[config.mk]
export PLATFORM = asap7
export DESIGN_NAME = wb_host_master
export DESIGN_NICKNAME = d
export VERILOG_FILES = /design/src/rtl/wb_host_pkg.sv /design/src/rtl/wb_host_timer.sv /design/src/rtl/wb_host_master.sv
export SDC_FILE = /design/constraint.sdc
export NUM_CORES = 1
export LEC_CHECK = 0
export BUFFER_PORTS_ARGS = -buffer_cell BUFx2_ASAP7_75t_R
export CAP_MARGIN = 25
export CORE_ASPECT_RATIO = 1.4
export CORE_MARGIN = 1
export CORE_UTILIZATION = 27
export CORNER = BC
export DETAILED_ROUTE_END_ITERATION = 6
export PLACE_DENSITY = 0.54
export SETUP_SLACK_MARGIN = 20.0
export SLEW_MARGIN = 20
export SYNTH_ARGS = -nofsm -noshare
export SYNTH_HDL_FRONTEND = slang
export SYNTH_SLANG_ARGS = --single-unit
[constraint.sdc]
# times in ps, capacitances in fF
create_clock -name clk_i -period 160 [get_ports clk_i]
set_input_delay 32 -clock clk_i [delete_from_list [all_inputs] [get_ports clk_i]]
set_output_delay 32 -clock clk_i [all_outputs]
set_load 5 [all_outputs]
[src/rtl/wb_host_pkg.sv]
// Shared types and constants for the single-outstanding Wishbone host master.
package wb_host_pkg;

  typedef enum logic [1:0] {
    IDLE    = 2'd0,
    ISSUE   = 2'd1,
    WAIT    = 2'd2,
    BACKOFF = 2'd3
  } t_wbm_state;

  // Completion codes; anything other than RESP_OK raises host_err_o.
  localparam logic [1:0] RESP_OK      = 2'd0;
  localparam logic [1:0] RESP_ERR     = 2'd1;
  localparam logic [1:0] RESP_TMO     = 2'd2;
  localparam logic [1:0] RESP_RTY_EXH = 2'd3;

  // Width of a counter that must hold 0..max_val; never narrower than one bit.
  function automatic int unsigned cnt_w(input int unsigned max_val);
    return (max_val < 1) ? 1 : $clog2(max_val + 1);
  endfunction

endpackage

[src/rtl/wb_host_timer.sv]
// Loadable saturating down-counter; expired is high while the count sits at zero.
module wb_host_timer #(
  parameter int unsigned W = 8
) (
  input  logic         clk,
  input  logic         rst_n,
  input  logic         clr,
  input  logic         load,
  input  logic [W-1:0] load_val,
  input  logic         en,
  output logic         expired
);

  logic [W-1:0] count;

  always_ff @(posedge clk or negedge rst_n) begin
    if (!rst_n) begin
      count <= '0;
    end else if (clr) begin
      count <= '0;
    end else if (load) begin
      count <= load_val;
    end else if (en && (count != '0)) begin
      count <= count - W'(1);
    end
  end

  assign expired = (count == '0);

endmodule

[src/rtl/wb_host_master.sv]
// Host request/ack port to one Wishbone B4 pipelined cycle per request, with retry and timeout.
module wb_host_master
  import wb_host_pkg::*;
#(
  parameter int unsigned ADDR_W    = 1,
  parameter int unsigned TIMEOUT   = 255,
  parameter int unsigned MAX_RETRY = 3
) (
  input  logic              clk_i,
  input  logic              rst_n_i,
  input  logic              host_req_i,
  input  logic              host_we_i,
  input  logic [ADDR_W-1:0] host_adr_i,
  input  logic [3:0]        host_sel_i,
  input  logic [31:0]       host_dat_i,
  output logic              host_busy_o,
  output logic              host_ack_o,
  output logic              host_err_o,
  output logic [31:0]       host_dat_o,
  output logic              wb_cyc_o,
  output logic              wb_stb_o,
  output logic [ADDR_W-1:0] wb_adr_o,
  output logic [3:0]        wb_sel_o,
  output logic              wb_we_o,
  output logic [31:0]       wb_dat_o,
  input  logic [31:0]       wb_dat_i,
  input  logic              wb_ack_i,
  input  logic              wb_err_i,
  input  logic              wb_rty_i,
  input  logic              wb_stall_i
);

  localparam int unsigned TMR_W = cnt_w(TIMEOUT);
  localparam int unsigned RTY_W = cnt_w(MAX_RETRY);

  localparam logic [1:0] ST_IDLE    = IDLE;
  localparam logic [1:0] ST_ISSUE   = ISSUE;
  localparam logic [1:0] ST_WAIT    = WAIT;
  localparam logic [1:0] ST_BACKOFF = BACKOFF;

  logic [1:0]        state, state_nxt;
  logic [RTY_W-1:0]  retry_cnt;
  logic [ADDR_W-1:0] adr_q;
  logic [3:0]        sel_q;
  logic              we_q;
  logic [31:0]       dat_q;

  logic       in_cycle, resp_window, accept;
  logic       done, retry, capture;
  logic [1:0] resp_code;
  logic       tmr_load, tmr_clr, tmr_expired;

  assign in_cycle = (state == ST_ISSUE) || (state == ST_WAIT);
  // The strobe is accepted on a non-stalled ISSUE cycle, so a response there counts as a WAIT response.
  assign resp_window = (state == ST_WAIT) || ((state == ST_ISSUE) && !wb_stall_i);
  assign accept = (state == ST_IDLE) && host_req_i;

  always_comb begin
    state_nxt = state;
    done      = 1'b0;
    retry     = 1'b0;
    capture   = 1'b0;
    resp_code = RESP_OK;
    case (state)
      ST_IDLE:    if (host_req_i) state_nxt = ST_ISSUE;
      ST_BACKOFF: state_nxt = ST_ISSUE;
      default: begin
        if (resp_window && wb_err_i) begin
          done      = 1'b1;
          resp_code = RESP_ERR;
        end else if (resp_window && wb_rty_i) begin
          if (retry_cnt < RTY_W'(MAX_RETRY)) begin
            retry = 1'b1;
          end else begin
            done      = 1'b1;
            resp_code = RESP_RTY_EXH;
          end
        end else if (resp_window && wb_ack_i) begin
          done    = 1'b1;
          capture = !we_q;
        end else if (tmr_expired) begin
          done      = 1'b1;
          resp_code = RESP_TMO;
        end else if ((state == ST_ISSUE) && !wb_stall_i) begin
          state_nxt = ST_WAIT;
        end
        if (done) begin
          state_nxt = ST_IDLE;
        end else if (retry) begin
          state_nxt = ST_BACKOFF;
        end
      end
    endcase
  end

  // Loaded so that it expires on the TIMEOUT-th cycle of ISSUE/WAIT.
  assign tmr_load = accept || (state == ST_BACKOFF);
  assign tmr_clr  = done || retry;

  wb_host_timer #(.W(TMR_W)) u_timer (
    .clk      (clk_i),
    .rst_n    (rst_n_i),
    .clr      (tmr_clr),
    .load     (tmr_load),
    .load_val (TMR_W'(TIMEOUT - 1)),
    .en       (in_cycle),
    .expired  (tmr_expired)
  );

  always_ff @(posedge clk_i or negedge rst_n_i) begin
    if (!rst_n_i) begin
      state      <= ST_IDLE;
      retry_cnt  <= '0;
      adr_q      <= '0;
      sel_q      <= '0;
      we_q       <= 1'b0;
      dat_q      <= '0;
      host_ack_o <= 1'b0;
      host_err_o <= 1'b0;
      host_dat_o <= '0;
    end else begin
      state      <= state_nxt;
      host_ack_o <= done;
      host_err_o <= done && (resp_code != RESP_OK);
      if (capture) host_dat_o <= wb_dat_i;
      if (accept) begin
        adr_q     <= host_adr_i;
        sel_q     <= host_sel_i;
        we_q      <= host_we_i;
        dat_q     <= host_dat_i;
        retry_cnt <= '0;
      end else if (retry) begin
        retry_cnt <= retry_cnt + RTY_W'(1);
      end
    end
  end

  assign host_busy_o = (state != ST_IDLE);
  assign wb_cyc_o    = in_cycle;
  assign wb_stb_o    = (state == ST_ISSUE);
  assign wb_adr_o    = adr_q;
  assign wb_sel_o    = sel_q;
  assign wb_we_o     = we_q;
  assign wb_dat_o    = dat_q;

endmodule
[asap7_excerpts/config.mk]
# Excerpt of asap7/config.mk
# The design's config.mk overrides what is set with ?=.
export DONT_USE_CELLS          = *x1p*_ASAP7* *xp*_ASAP7*
export DONT_USE_CELLS          += SDF* ICG*
export MIN_ROUTING_LAYER       ?= M2
export MIN_CLK_ROUTING_LAYER   ?= M4
export MAX_ROUTING_LAYER       ?= M7
[asap7_excerpts/tech.lef]
# Excerpt of asap7/lef/asap7_tech_1x_201209.lef
LAYER M1
  TYPE ROUTING ;
  DIRECTION VERTICAL ;
  PITCH 0.036 ;
  WIDTH 0.018 ;
END M1
LAYER M2
  TYPE ROUTING ;
  DIRECTION HORIZONTAL ;
  WIDTH 0.018 ;
  PITCH 0.045 0.036 ;
END M2
LAYER M3
  TYPE ROUTING ;
  DIRECTION VERTICAL ;
  PITCH 0.036 ;
  WIDTH 0.018 ;
END M3
LAYER M4
  TYPE ROUTING ;
  DIRECTION HORIZONTAL ;
  PITCH 0.048 ;
  WIDTH 0.024 ;
END M4
LAYER M5
  TYPE ROUTING ;
  DIRECTION VERTICAL ;
  PITCH 0.048 ;
  WIDTH 0.024 ;
END M5
LAYER M6
  TYPE ROUTING ;
  DIRECTION HORIZONTAL ;
  PITCH 0.064 ;
  WIDTH 0.032 ;
END M6
LAYER M7
  TYPE ROUTING ;
  DIRECTION VERTICAL ;
  PITCH 0.064 ;
  WIDTH 0.032 ;
  TYPE ROUTING ;
  DIRECTION VERTICAL ;
END M7
# Excerpt of asap7/lef/asap7sc7p5t_28_R_1x_220121a.lef
SITE asap7sc7p5t
  CLASS CORE ;
  SIZE 0.054 BY 0.270 ;
END asap7sc7p5t
[asap7_excerpts/setRC.tcl]
# Excerpt of asap7/setRC.tcl
# kohm/um and fF/um, for estimates until the routed wires are extracted.
set_layer_rc -layer M2 -resistance 4.62311E-02 -capacitance 1.84542E-01
set_layer_rc -layer M3 -resistance 3.63251E-02 -capacitance 1.53955E-01
set_layer_rc -layer M4 -resistance 2.03083E-02 -capacitance 1.89434E-01
set_layer_rc -layer M5 -resistance 1.93005E-02 -capacitance 1.71593E-01
set_layer_rc -layer M6 -resistance 1.18619E-02 -capacitance 1.76146E-01
set_layer_rc -layer M7 -resistance 1.25311E-02 -capacitance 1.47030E-01
set_wire_rc -signal -resistance 3.23151E-02 -capacitance 1.73323E-01
set_wire_rc -clock -resistance 5.13971E-02 -capacitance 1.44549E-01
[asap7_excerpts/cells.lib]
/* Parts of the Liberty data used for synthesis and timing (excerpt, values as in the source).
   Cells: for some kinds of gate, the type with the most total area after synthesis. It also covers
   part of the worst setup path after layout. Some of that path's arcs have their delay table, with
   only the index points near the path's slews and loads. Of an arc's conditions, only those that
   set its delay on the path are kept. Units and nominal conditions, the same in each file, are
   given once. Other cells, attributes and tables are omitted. */
/* asap7/lib/NLDM/asap7sc7p5t_AO_RVT_FF_nldm_211120.lib.gz */
library (asap7sc7p5t_AO_RVT_FF_nldm_211120) {
  delay_model : table_lookup;
  capacitive_load_unit (1,ff);
  leakage_power_unit : "1pW";
  time_unit : "1ps";
  voltage_unit : "1V";
  nom_temperature : 0;
  nom_voltage : 0.77;
  operating_conditions (PVT_0P77V_0C) {
    process : 1;
    temperature : 0;
    voltage : 0.77;
  }
  lu_table_template (delay_template_7x7_x1) {
    variable_1 : input_net_transition;
    variable_2 : total_output_net_capacitance;
  }
  cell (AO211x2_ASAP7_75t_R) {
    area : 0.23328;
    pin (Y) {
      direction : output;
      function : "(A1 * A2) + (B) + (C)";
      timing () {
        related_pin : "A2";
        timing_sense : positive_unate;
        timing_type : combinational;
        cell_fall (delay_template_7x7_x1) {
          index_1 ("10, 20");
          index_2 ("5.76, 11.52");
          values ( \
            "24.8494, 32.1012", \
            "26.5844, 33.8389" \
          );
        }
      }
    }
    pin (A1) {
      direction : input;
      capacitance : 0.99904;
      rise_capacitance : 0.983469;
      fall_capacitance : 0.99904;
    }
    pin (A2) {
      direction : input;
      capacitance : 0.946684;
      rise_capacitance : 0.937693;
      fall_capacitance : 0.946684;
    }
    pin (B) {
      direction : input;
      capacitance : 0.903784;
      rise_capacitance : 0.888468;
      fall_capacitance : 0.903784;
    }
    pin (C) {
      direction : input;
      capacitance : 0.944065;
      rise_capacitance : 0.944065;
      fall_capacitance : 0.942056;
    }
  }
  cell (AO21x1_ASAP7_75t_R) {
    area : 0.08748;
    leakage_power () {
      value : 82.0151;
    }
    pin (Y) {
      direction : output;
      function : "(A1 * A2) + (B)";
    }
    pin (A1) {
      direction : input;
      capacitance : 0.620008;
      rise_capacitance : 0.620008;
      fall_capacitance : 0.611597;
    }
    pin (A2) {
      direction : input;
      capacitance : 0.634173;
      rise_capacitance : 0.634173;
      fall_capacitance : 0.634001;
    }
    pin (B) {
      direction : input;
      capacitance : 0.634463;
      rise_capacitance : 0.626818;
      fall_capacitance : 0.634463;
    }
  }
}
/* asap7/lib/NLDM/asap7sc7p5t_INVBUF_RVT_FF_nldm_220122.lib.gz */
library (asap7sc7p5t_INVBUF_RVT_FF_nldm_211120) {
  lu_table_template (delay_template_7x7_x1) {
    variable_1 : input_net_transition;
    variable_2 : total_output_net_capacitance;
  }
  cell (BUFx6f_ASAP7_75t_R) {
    area : 0.1458;
    pin (Y) {
      direction : output;
      function : "A";
      timing () {
        related_pin : "A";
        timing_sense : positive_unate;
        timing_type : combinational;
        cell_fall (delay_template_7x7_x1) {
          index_1 ("5, 10");
          index_2 ("11.52, 23.04");
          values ( \
            "16.0337, 20.8956", \
            "17.745, 22.5971" \
          );
        }
      }
    }
    pin (A) {
      direction : input;
      capacitance : 1.33316;
      rise_capacitance : 1.33316;
      fall_capacitance : 1.32962;
    }
  }
  cell (INVx3_ASAP7_75t_R) {
    area : 0.0729;
    pin (Y) {
      direction : output;
      function : "!A";
      timing () {
        related_pin : "A";
        timing_sense : negative_unate;
        timing_type : combinational;
        cell_fall (delay_template_7x7_x1) {
          index_1 ("5, 10");
          index_2 ("1.44, 2.88");
          values ( \
            "3.94595, 5.15738", \
            "4.88319, 6.47355" \
          );
        }
      }
    }
    pin (A) {
      direction : input;
      capacitance : 1.95945;
      rise_capacitance : 1.95867;
      fall_capacitance : 1.95945;
    }
  }
}
/* asap7/lib/NLDM/asap7sc7p5t_OA_RVT_FF_nldm_211120.lib.gz */
library (asap7sc7p5t_OA_RVT_FF_nldm_211120) {
  lu_table_template (delay_template_7x7_x1) {
    variable_1 : input_net_transition;
    variable_2 : total_output_net_capacitance;
  }
  cell (OA21x2_ASAP7_75t_R) {
    area : 0.10206;
    pin (Y) {
      direction : output;
      function : "(A1 * B) + (A2 * B)";
      timing () {
        related_pin : "B";
        timing_sense : positive_unate;
        timing_type : combinational;
        when : "(A1 * !A2)";
        cell_rise (delay_template_7x7_x1) {
          index_1 ("5, 10");
          index_2 ("1.44, 2.88");
          values ( \
            "16.2206, 18.7715", \
            "17.1387, 19.688" \
          );
        }
      }
    }
    pin (A1) {
      direction : input;
      capacitance : 0.618357;
      rise_capacitance : 0.61012;
      fall_capacitance : 0.618357;
    }
    pin (A2) {
      direction : input;
      capacitance : 0.64849;
      rise_capacitance : 0.64849;
      fall_capacitance : 0.648421;
    }
    pin (B) {
      direction : input;
      capacitance : 0.636321;
      rise_capacitance : 0.636321;
      fall_capacitance : 0.629252;
    }
  }
}
/* asap7/lib/NLDM/asap7sc7p5t_SIMPLE_RVT_FF_nldm_211120.lib.gz */
library (asap7sc7p5t_SIMPLE_RVT_FF_nldm_250407) {
  lu_table_template (delay_template_7x7) {
    variable_1 : input_net_transition;
    variable_2 : total_output_net_capacitance;
  }
  cell (NOR2x1_ASAP7_75t_R) {
    area : 0.08748;
    cell_leakage_power : 45.8729;
    leakage_power () {
      value : 45.8729;
    }
    pin (Y) {
      direction : output;
      function : "(!A * !B)";
    }
    pin (A) {
      direction : input;
      capacitance : 1.08944;
      rise_capacitance : 1.05275;
      fall_capacitance : 1.08944;
    }
    pin (B) {
      direction : input;
      capacitance : 1.10419;
      rise_capacitance : 1.10419;
      fall_capacitance : 1.10223;
    }
  }
  cell (OR3x2_ASAP7_75t_R) {
    area : 0.10206;
    pin (Y) {
      direction : output;
      function : "(A) + (B) + (C)";
      timing () {
        related_pin : "A";
        timing_sense : positive_unate;
        timing_type : combinational;
        cell_fall (delay_template_7x7) {
          index_1 ("5, 10, 20");
          index_2 ("1.44, 2.88, 5.76, 11.52");
          values ( \
            "22.7368, 25.6574, 30.3851, 38.3175", \
            "23.9562, 26.8677, 31.597, 39.5291", \
            "26.8068, 29.7121, 34.4338, 42.3575" \
          );
        }
      }
    }
    pin (A) {
      direction : input;
      capacitance : 0.654571;
      rise_capacitance : 0.654571;
      fall_capacitance : 0.653536;
    }
    pin (B) {
      direction : input;
      capacitance : 0.613134;
      rise_capacitance : 0.601292;
      fall_capacitance : 0.613134;
    }
    pin (C) {
      direction : input;
      capacitance : 0.643408;
      rise_capacitance : 0.630368;
      fall_capacitance : 0.643408;
    }
  }
}
/* asap7/lib/NLDM/asap7sc7p5t_SEQ_RVT_FF_nldm_220123.lib */
library (asap7sc7p5t_SEQ_RVT_FF_nldm_220123) {
  cell (DFFASRHQNx1_ASAP7_75t_R) {
    area : 0.37908;
    leakage_power () {
      value : 190.671;
    }
    pin (QN) {
      direction : output;
      function : "IQN";
    }
    pin (CLK) {
      direction : input;
      capacitance : 0.503152;
      rise_capacitance : 0.503152;
      fall_capacitance : 0.502958;
    }
    pin (D) {
      direction : input;
      capacitance : 0.623429;
      rise_capacitance : 0.623429;
      fall_capacitance : 0.620511;
    }
    pin (RESETN) {
      direction : input;
      capacitance : 0.802909;
      rise_capacitance : 0.802909;
      fall_capacitance : 0.800303;
    }
    pin (SETN) {
      direction : input;
      capacitance : 1.16446;
      rise_capacitance : 1.16211;
      fall_capacitance : 1.16446;
    }
    ff (IQN,IQNN) {
      clear : "!SETN";
      clocked_on : "CLK";
      next_state : "!D";
      preset : "!RESETN";
    }
  }
}
## Word-level counts from Yosys, hierarchy flattened

Index checks and enable logic that the tools add are counted.

| storage, ports and cells | value |
|---|---|
| logic and storage cells | 80 |
| output and inout bits | 75 |
| flip-flop bits (word level) | 84 |
| input port bits | 77 |

| operators by class | value |
|---|---|
| $add $sub $neg | 2 |
| magnitude comparators | 1 |
| equal/unequal tests | 8 |
| mux-type cells | 36 |
| reduce and logical (&&, ||, !) cells | 23 |

Operators by type and width:

| kind | count |
|---|---|
| 2-bit 2-to-1 mux | 16 |
| 8-bit 2-to-1 mux | 3 |
| 1-bit 2-to-1 mux | 16 |
| 5-bit by 2-bit != test with 1-bit output, second input constant | 3 |
| 8-bit logical NOT | 1 |
| 8-bit nonzero test | 1 |
| 8-bit by 1-bit subtractor with 8-bit output, second input constant | 1 |
| 1-bit logical AND | 7 |
| 6-bit AND reduction | 1 |
| 2-bit nonzero test | 3 |
| 5-bit by 1-bit != test with 1-bit output, second input constant | 1 |
| 5-bit nonzero test | 1 |
| 2-bit equality test, second input constant | 2 |
| 1-bit logical OR | 4 |
| 2-bit one-hot mux with 2 select lines | 1 |
| 3-bit nonzero test | 1 |
| 2-bit by 1-bit adder with 2-bit output, second input constant | 1 |
| 2-bit by 1-bit equality test with 1-bit output, second input constant | 1 |
| 1-bit logical NOT | 2 |
| 2-bit logical NOT | 1 |
| 2-bit < comparator, second input constant | 1 |
| 2-bit != test, second input constant | 1 |
| 2-bit OR reduction | 1 |

## Depth between registers and ports, before layout

| depth | value |
|---|---|
| word-level depth | 11 |
| depth in mapped cells | 7 |
| depth with buffers taken out | 5 |

## By module

A second synthesis with hierarchy kept.

| second synthesis, totals | value |
|---|---|
| cells, all modules | 422 |
| area total of the unflattened synthesis | 59.880 µm² |

By module, submodules not included:

| module | area an instance (µm²) | sequential area each (µm²) | instances | cells an instance |
|---|---|---|---|---|
| wb_host_master | 50.840 | 28.810 | 1 | 352 |
| wb_host_timer | 9.040 | 3.033 | 1 | 70 |

## Worst setup path before layout

No wires, ideal clock.

| path | value |
|---|---|
| path kind | register -> register |
| start | register state[1] |
| end | register u_timer.count[5] |
| data arrival time | 170.3 ps |
| library setup time | 15.0 ps |
| path buffers | 0 |
| stages on the path, launching flop included | 6 |
| path slack | -25.2 ps |
| data required time | 145.0 ps |
| period minus slack after synthesis | 185.2 ps |
| cells stage by stage | DFFASRHQNx1 NAND2x1 NOR2x1 AO21x1 NAND2x1 AND4x1 |

| between the ends | value |
|---|---|
| cells in the longest elaborated chain, start to end | 11 |
| elaborated cells between the ends (all ways) | 27 |
| those cells by class | eq/ne: 3; mux: 11; reduce/logical: 13 |

RTL lines:

| what | line | text |
|---|---|---|
| start, declared | wb_host_master.sv:41 | `logic [1:0] state, state_nxt;` |
| start signal, assigned | wb_host_master.sv:122 | `state <= state_nxt;` |
| 2-bit by 1-bit equality test with 1-bit output | wb_host_master.sv:53, wb_host_master.sv:55 |  |
| 1-bit logical AND | wb_host_master.sv:55 | `assign resp_window = (state == ST_WAIT) \|\| ((state == ST_ISSUE) && !wb_stall_i);` |
| 1-bit logical OR | wb_host_master.sv:55 |  |
| 1-bit logical AND | wb_host_master.sv:78 | `end else if (resp_window && wb_ack_i) begin` |
| 1-bit 2-to-1 mux | wb_host_master.sv:78 |  |
| 1-bit 2-to-1 mux | wb_host_master.sv:71 | `end else if (resp_window && wb_rty_i) begin` |
| 1-bit 2-to-1 mux | wb_host_master.sv:68 | `if (resp_window && wb_err_i) begin` |
| 1-bit 2-to-1 mux (2 in a row) | wb_host_master.sv:64 | `case (state)` |
| 1-bit logical OR | wb_host_master.sv:98 | `assign tmr_clr = done \|\| retry;` |
| 3-bit nonzero test (no line) / 8-bit 2-to-1 mux (equally long branches) | - |  |
| end signal, assigned | wb_host_timer.sv:22 | `count <= load_val;` |
| end signal, assigned | wb_host_timer.sv:24 | `count <= count - W'(1);` |
| end, declared | wb_host_timer.sv:14 | `logic [W-1:0] count;` |

Parallel ways exist; a longest one is shown, timed or not. The select of a mux whose other input is x is not followed.
A chain may end at the register's enable or synchronous reset.

## Worst setup path after layout

| path | value |
|---|---|
| start | register state[1] |
| end | register host_dat_o[2] |

| between the ends | value |
|---|---|
| cells in the longest elaborated chain, start to end | 8 |
| elaborated cells between the ends (all ways) | 14 |
| those cells by class | eq/ne: 3; mux: 4; reduce/logical: 7 |

RTL lines:

| what | line | text |
|---|---|---|
| 2-bit by 1-bit equality test with 1-bit output | wb_host_master.sv:55 |  |
| 1-bit logical AND | wb_host_master.sv:55 |  |
| 1-bit logical OR | wb_host_master.sv:55 |  |
| 1-bit logical AND | wb_host_master.sv:78 |  |
| 1-bit 2-to-1 mux | wb_host_master.sv:78 |  |
| 1-bit 2-to-1 mux | wb_host_master.sv:71 |  |
| 1-bit 2-to-1 mux | wb_host_master.sv:68 |  |
| 1-bit 2-to-1 mux * | wb_host_master.sv:64 |  |
| end signal, assigned | wb_host_master.sv:125 | `if (capture) host_dat_o <= wb_dat_i;` |
| end, declared | wb_host_master.sv:19 | `output logic [31:0] host_dat_o,` |

Mark *: on every way between the ends. The rest lies on a longest branch, timed or not.

## Use of the excerpt's cells after synthesis

Instances and area:

| cell type | count | area (µm²) |
|---|---|---|
| DFFASRHQNx1 | 84 | 31.843 |
| AO21x1 | 50 | 4.374 |
| NOR2x1 | 44 | 3.849 |
| OA21x2 | 35 | 3.572 |
| AO211x2 | 1 | 0.233 |
| BUFx6f | 1 | 0.146 |
| INVx3 | 1 | 0.073 |
| other types (27) | 189 | 14.332 |
| all cells | 405 | 58.422 |

## Slew, load and delay along the final worst setup path

Extracted parasitics: loads include the wires, and delays are computed at the effective capacitance, not at the whole load.

| launch | value |
|---|---|
| path kind | register -> register |
| launch clock arrival | 48.1 ps |

Arcs:

| cell type | pins | edges | input wire delay (ps) | input transition (ps) | fanout | load capacitance (fF) | cell delay (ps) | arrival at the output (ps) |
|---|---|---|---|---|---|---|---|---|
| DFFASRHQNx1 | CLK -> QN | rise -> rise | 0.0 | 18.2 | 2 | 1.77 | 45.5 | 93.7 |
| BUFx3 | A -> Y | rise -> rise | 0.1 | 20.6 | 1 | 2.31 | 16.9 | 110.6 |
| INVx3 | A -> Y | rise -> fall | 0.3 | 8.5 | 3 | 2.36 | 5.5 | 116.4 |
| OR3x2 | A -> Y | fall -> fall | 0.1 | 6.4 | 5 | 4.64 | 28.7 | 145.2 |
| AO211x2 | A2 -> Y | fall -> fall | 0.3 | 19.2 | 6 | 7.15 | 27.4 | 172.9 |
| BUFx3 | A -> Y | fall -> fall | 1.4 | 23.8 | 1 | 1.58 | 17.9 | 192.2 |
| BUFx6f | A -> Y | fall -> fall | 0.2 | 6.7 | 6 | 13.22 | 16.9 | 209.3 |
| NAND2x1 | B -> Y | fall -> rise | 1.0 | 15.6 | 1 | 0.77 | 9.2 | 219.5 |
| OA21x2 | B -> Y | rise -> rise | 0.1 | 9.8 | 1 | 0.82 | 16.0 | 235.6 |

| at the end point | value |
|---|---|
| data arrival time | 235.6 ps |
| data required time | 195.2 ps |
| path slack | -40.4 ps |

==> impl_summary.txt <==
----------------------------------------------------
[Yosys]
  Syn_area_per_cell ... 0.144 um^2
  Top area cells in the synthesized netlist ... DFFASRHQNx1_ASAP7_75t_R, AO21x1_ASAP7_75t_R, NOR2x1_ASAP7_75t_R
  Post-Synthesis Cells ... 405
  Most repeated cell in the gate-level netlist after synthesis ... INVx1_ASAP7_75t_R
  Yosys reg bits ... 84
  Library cell with the largest summed area after synthesis ... DFFASRHQNx1_ASAP7_75t_R
  Area share of the leading cell type in the synthesized netlist ... 54.5%
  Post-synth top cells ... INVx1_ASAP7_75t_R, DFFASRHQNx1_ASAP7_75t_R, AO21x1_ASAP7_75t_R
  Register area share after synthesis ... 54.5%
  Summed instance area of the synthesized netlist ... 58.4 um^2
  Count of different cell masters after synthesis ... 34
  Asr flop ratio synth ... 100%
  Most instantiated flip-flop cell in the synthesis netlist ... DFFASRHQNx1_ASAP7_75t_R
  YS warnings ... 1

[Routing]
  Post-route DRC violation count ... 0
  Detailed Routing Iterations Pass 1 ... 3
  Number of vias per cell ... 5.31
  Routed WL per cell ... 1.61 um
  Drt initial violations ... 93
  Sum of routed wire length over all layers ... 1550 um
  Routed Antenna Nets ... 0
  Via Count ... 5,112

[Layout]
  Final design utilization ... 45.7%
  Antenna cells ... 0
  Share of final-layout standard cells stronger than drive strength 1 ... 54.4%
  Total number of nets in the final design ... 907
  Layout Area Growth over Synthesis ... 67.0%

[Floorplan]
  IO Pins ... 152
  Core area ... 214 um^2
  Row count ... 64
  Die Width ... 14.4 um
  Starting density of the core ... 27.3%
  DIE HEIGHT ... 19.4 um
  Full die area ... 280 um^2

[Timing]
  Unrepaired setup endpoints after global routing ... yes
  Final period demand of the worst path ... 200 ps
  Post-route worst setup slack ... -40.4 ps
  Worst Max-Slew Pin Slew ... 97.3 ps
  Finish-stage setup viols ... 65
  Post-route clock skew ... 3.38 ps
  Achievable clock frequency ... 4990 MHz
  Final number of hold-violating endpoints ... 0
  Final worst path period share ... 125%
  Tightest hold margin ... 4.89 ps
  Total count of max-transition violations in the final report ... 0
  Worst relative slew slack ... 69.6%

[Power and ir drop]
  Leakage power figure ... 56.6 nW
  Net load switching power ... 2.28 mW
  Combinational fraction of design power ... 63.1%
  Clock group share of total power ... 9.2%
  Proportion of power drawn by flip-flops and latches ... 27.7%
  Worst-case vdd ir drop ... 8.98 mV
  Internal Dissipation ... 3.56 mW
  Switching share of power ... 39.0%
  Ratio of total power to cell area ... 59,800 nW/um^2

[Placement]
  Post-placement worst setup slack ... -19.2 ps
  Hpwl dp ... 1050 um
  Input/output buffers ... 151
  Weighted congestion at the end of routability-driven global placement ... 0.566

[Setup path]
  Critical path peak fanout ... 6
  Minimum setup slack among reg-to-reg paths ... -40 ps
  CP Class ... flip-flop to flip-flop
  CP Data Arrival Time ... 236 ps
  Startpoint types ... flip-flop
  Required time reported for the critical path endpoint ... 195 ps
  Category of the worst setup path capture point ... flip-flop

[Run status]
  Violations in the final reports ... setup timing
  Run status ... complete, but fails checks

[CTS]
  H-tree depth reported by CTS ... 3
  Clock Sinks ... 84
  CTS root buf ... BUFx4_ASAP7_75t_R
  Clk slew on worst S/H paths ... 20 ps
  Clock network latency to the later pin of the worst-skew pair ... 49 ps
  CTS Buf Count ... 9
  Maximum clock insertion buffer count ... 2
  CTS tree ... built

[Global routing]
  Total global routing overflow ... 0
  Via count of the first global-routing pass ... 5,256
  Total global routing track utilization ... 6.88%
  First-pass GRT wire length ... 2490 um
  GR Util M2 ... 13.6%
  Maximum number of pins on one net before global-route repair ... 59
  M3 capacity usage during global routing ... 14.6%
  M4 routing resource usage after global routing ... 2.14%
  Most Used Layer, Global Route ... M3

[Hold path]
  Kind of path behind the tightest hold check ... input port to flip-flop

[Job]
  Number of maximum-capacitance constraint violations ... 0

----------------------------------------------------
## flip-flops by register name, indices dropped and copies added (netlist names)
| name | flops |
|---|---|
| host_dat_o | 32 |
| wb_sel_o | 4 |
| wb_adr_o | 1 |
| wb_we_o | 1 |
| retry_cnt | 2 |
| wb_dat_o | 32 |
| host_err_o | 1 |
| host_ack_o | 1 |
| u_timer.count | 8 |
| state | 2 |
## cell type report
cell class / count / area [um^2]
Tap cell: 128 / 3.73
Fill cell: 1056 / 116
Clock buffer: 12 / 1.50
Tie cell: 84 / 3.67
Inverter: 88 / 3.97
Clock inverter: 4 / 0.350
Timing Repair Buffer: 349 / 30.1
Multi-Input combinational cell: 214 / 22.4
Sequential cell: 84 / 31.8
## worst max-delay path: stages, from the launching register on
cell and delay, ps:
DFFASRHQNx1_ASAP7_75t_R 46, BUFx3_ASAP7_75t_R 17, INVx3_ASAP7_75t_R 6, OR3x2_ASAP7_75t_R 29, AO211x2_ASAP7_75t_R 27, BUFx3_ASAP7_75t_R 18, BUFx6f_ASAP7_75t_R 17, NAND2x1_ASAP7_75t_R 9
OA21x2_ASAP7_75t_R 16
## cells in the final DEF (no fill, tap or decap), types with 3 or more instances in the layout
cell,synthesis,final
OA21x2_ASAP7_75t_R,35,35
AND3x1_ASAP7_75t_R,4,3
AND2x2_ASAP7_75t_R,4,3
BUFx4_ASAP7_75t_R,0,9
DFFASRHQNx1_ASAP7_75t_R,84,84
NOR2x1_ASAP7_75t_R,44,44
BUFx2_ASAP7_75t_R,8,150
AO21x1_ASAP7_75t_R,50,50
OR3x1_ASAP7_75t_R,9,8
BUFx12f_ASAP7_75t_R,4,3
NAND2x2_ASAP7_75t_R,0,30
AND4x1_ASAP7_75t_R,8,8
INVx4_ASAP7_75t_R,0,3
INVx2_ASAP7_75t_R,1,3
BUFx3_ASAP7_75t_R,6,174
BUFx6f_ASAP7_75t_R,1,20
TIEHIx1_ASAP7_75t_R,1,84
NAND2x1_ASAP7_75t_R,38,8
INVx1_ASAP7_75t_R,86,83
## through the flow
stage / TNS, ps / power (mW) / area, um^2 / std cells
floorplan: -944 / 3.68 / 62.9 / 488
global placement: -605 / 4.39 / 78.5 / 783
detailed placement: -667 / 4.41 / 78.5 / 783
CTS: -1252 / 5.69 / 94.3 / 947
global route: -1997 / 6.02 / 97.6 / 963
finish: -1646 / 5.83 / 97.6 / 963
## routing by layer
metal  routed length, um  up-vias
M7                     0        -
M6                     0        0
M5                    94        0
M4                   106      101
M3                   809      264
M2                   543     2729
M1                     -     2018
## worst paths after layout
kind | startpoint | to | cells after the start
worst min register to register | retry_cnt[1] | retry_cnt[1] | 2
max in group asynchronous | rst_n_i | retry_cnt[1] | 3
min in group asynchronous | rst_n_i | host_dat_o[15] | 3
worst min-delay path | host_dat_i[25] | wb_dat_o[25] | 3
worst max register to register | state[1] | host_dat_o[2] | 8
worst max-delay path | state[1] | host_dat_o[2] | 8
## power by group through the flow
stage                     sequential [mW]  clock (mW)  combinational, mW
after floorplan                      1.70           0               1.98
after global placement               1.70           0               2.69
after detailed placement             1.71           0               2.70
after CTS                            1.62       0.547               3.53
after global routing                 1.64       0.567               3.81
final                                1.62       0.535               3.68
## logic make-up after synthesis
kind of cell    synth area share [%]
flops                           54.5
simple gates                    18.3
other cells                   0.0749
buf+inv                         10.6
compound gates                  16.0
xor+xnor                       0.549
## what timing repair did
action | 4_1_cts | 5_1_grt
hold endpoints to repair | 78 | 0
endpoints found under the setup margin | 159 | 159
gates resized for setup | 98 | 34
pin swaps | 5 | 3
gates cloned | 7 | 1
hold buffers | 71 | 0
setup buffers | 70 | 15
(Power assumes the default switching activity.)
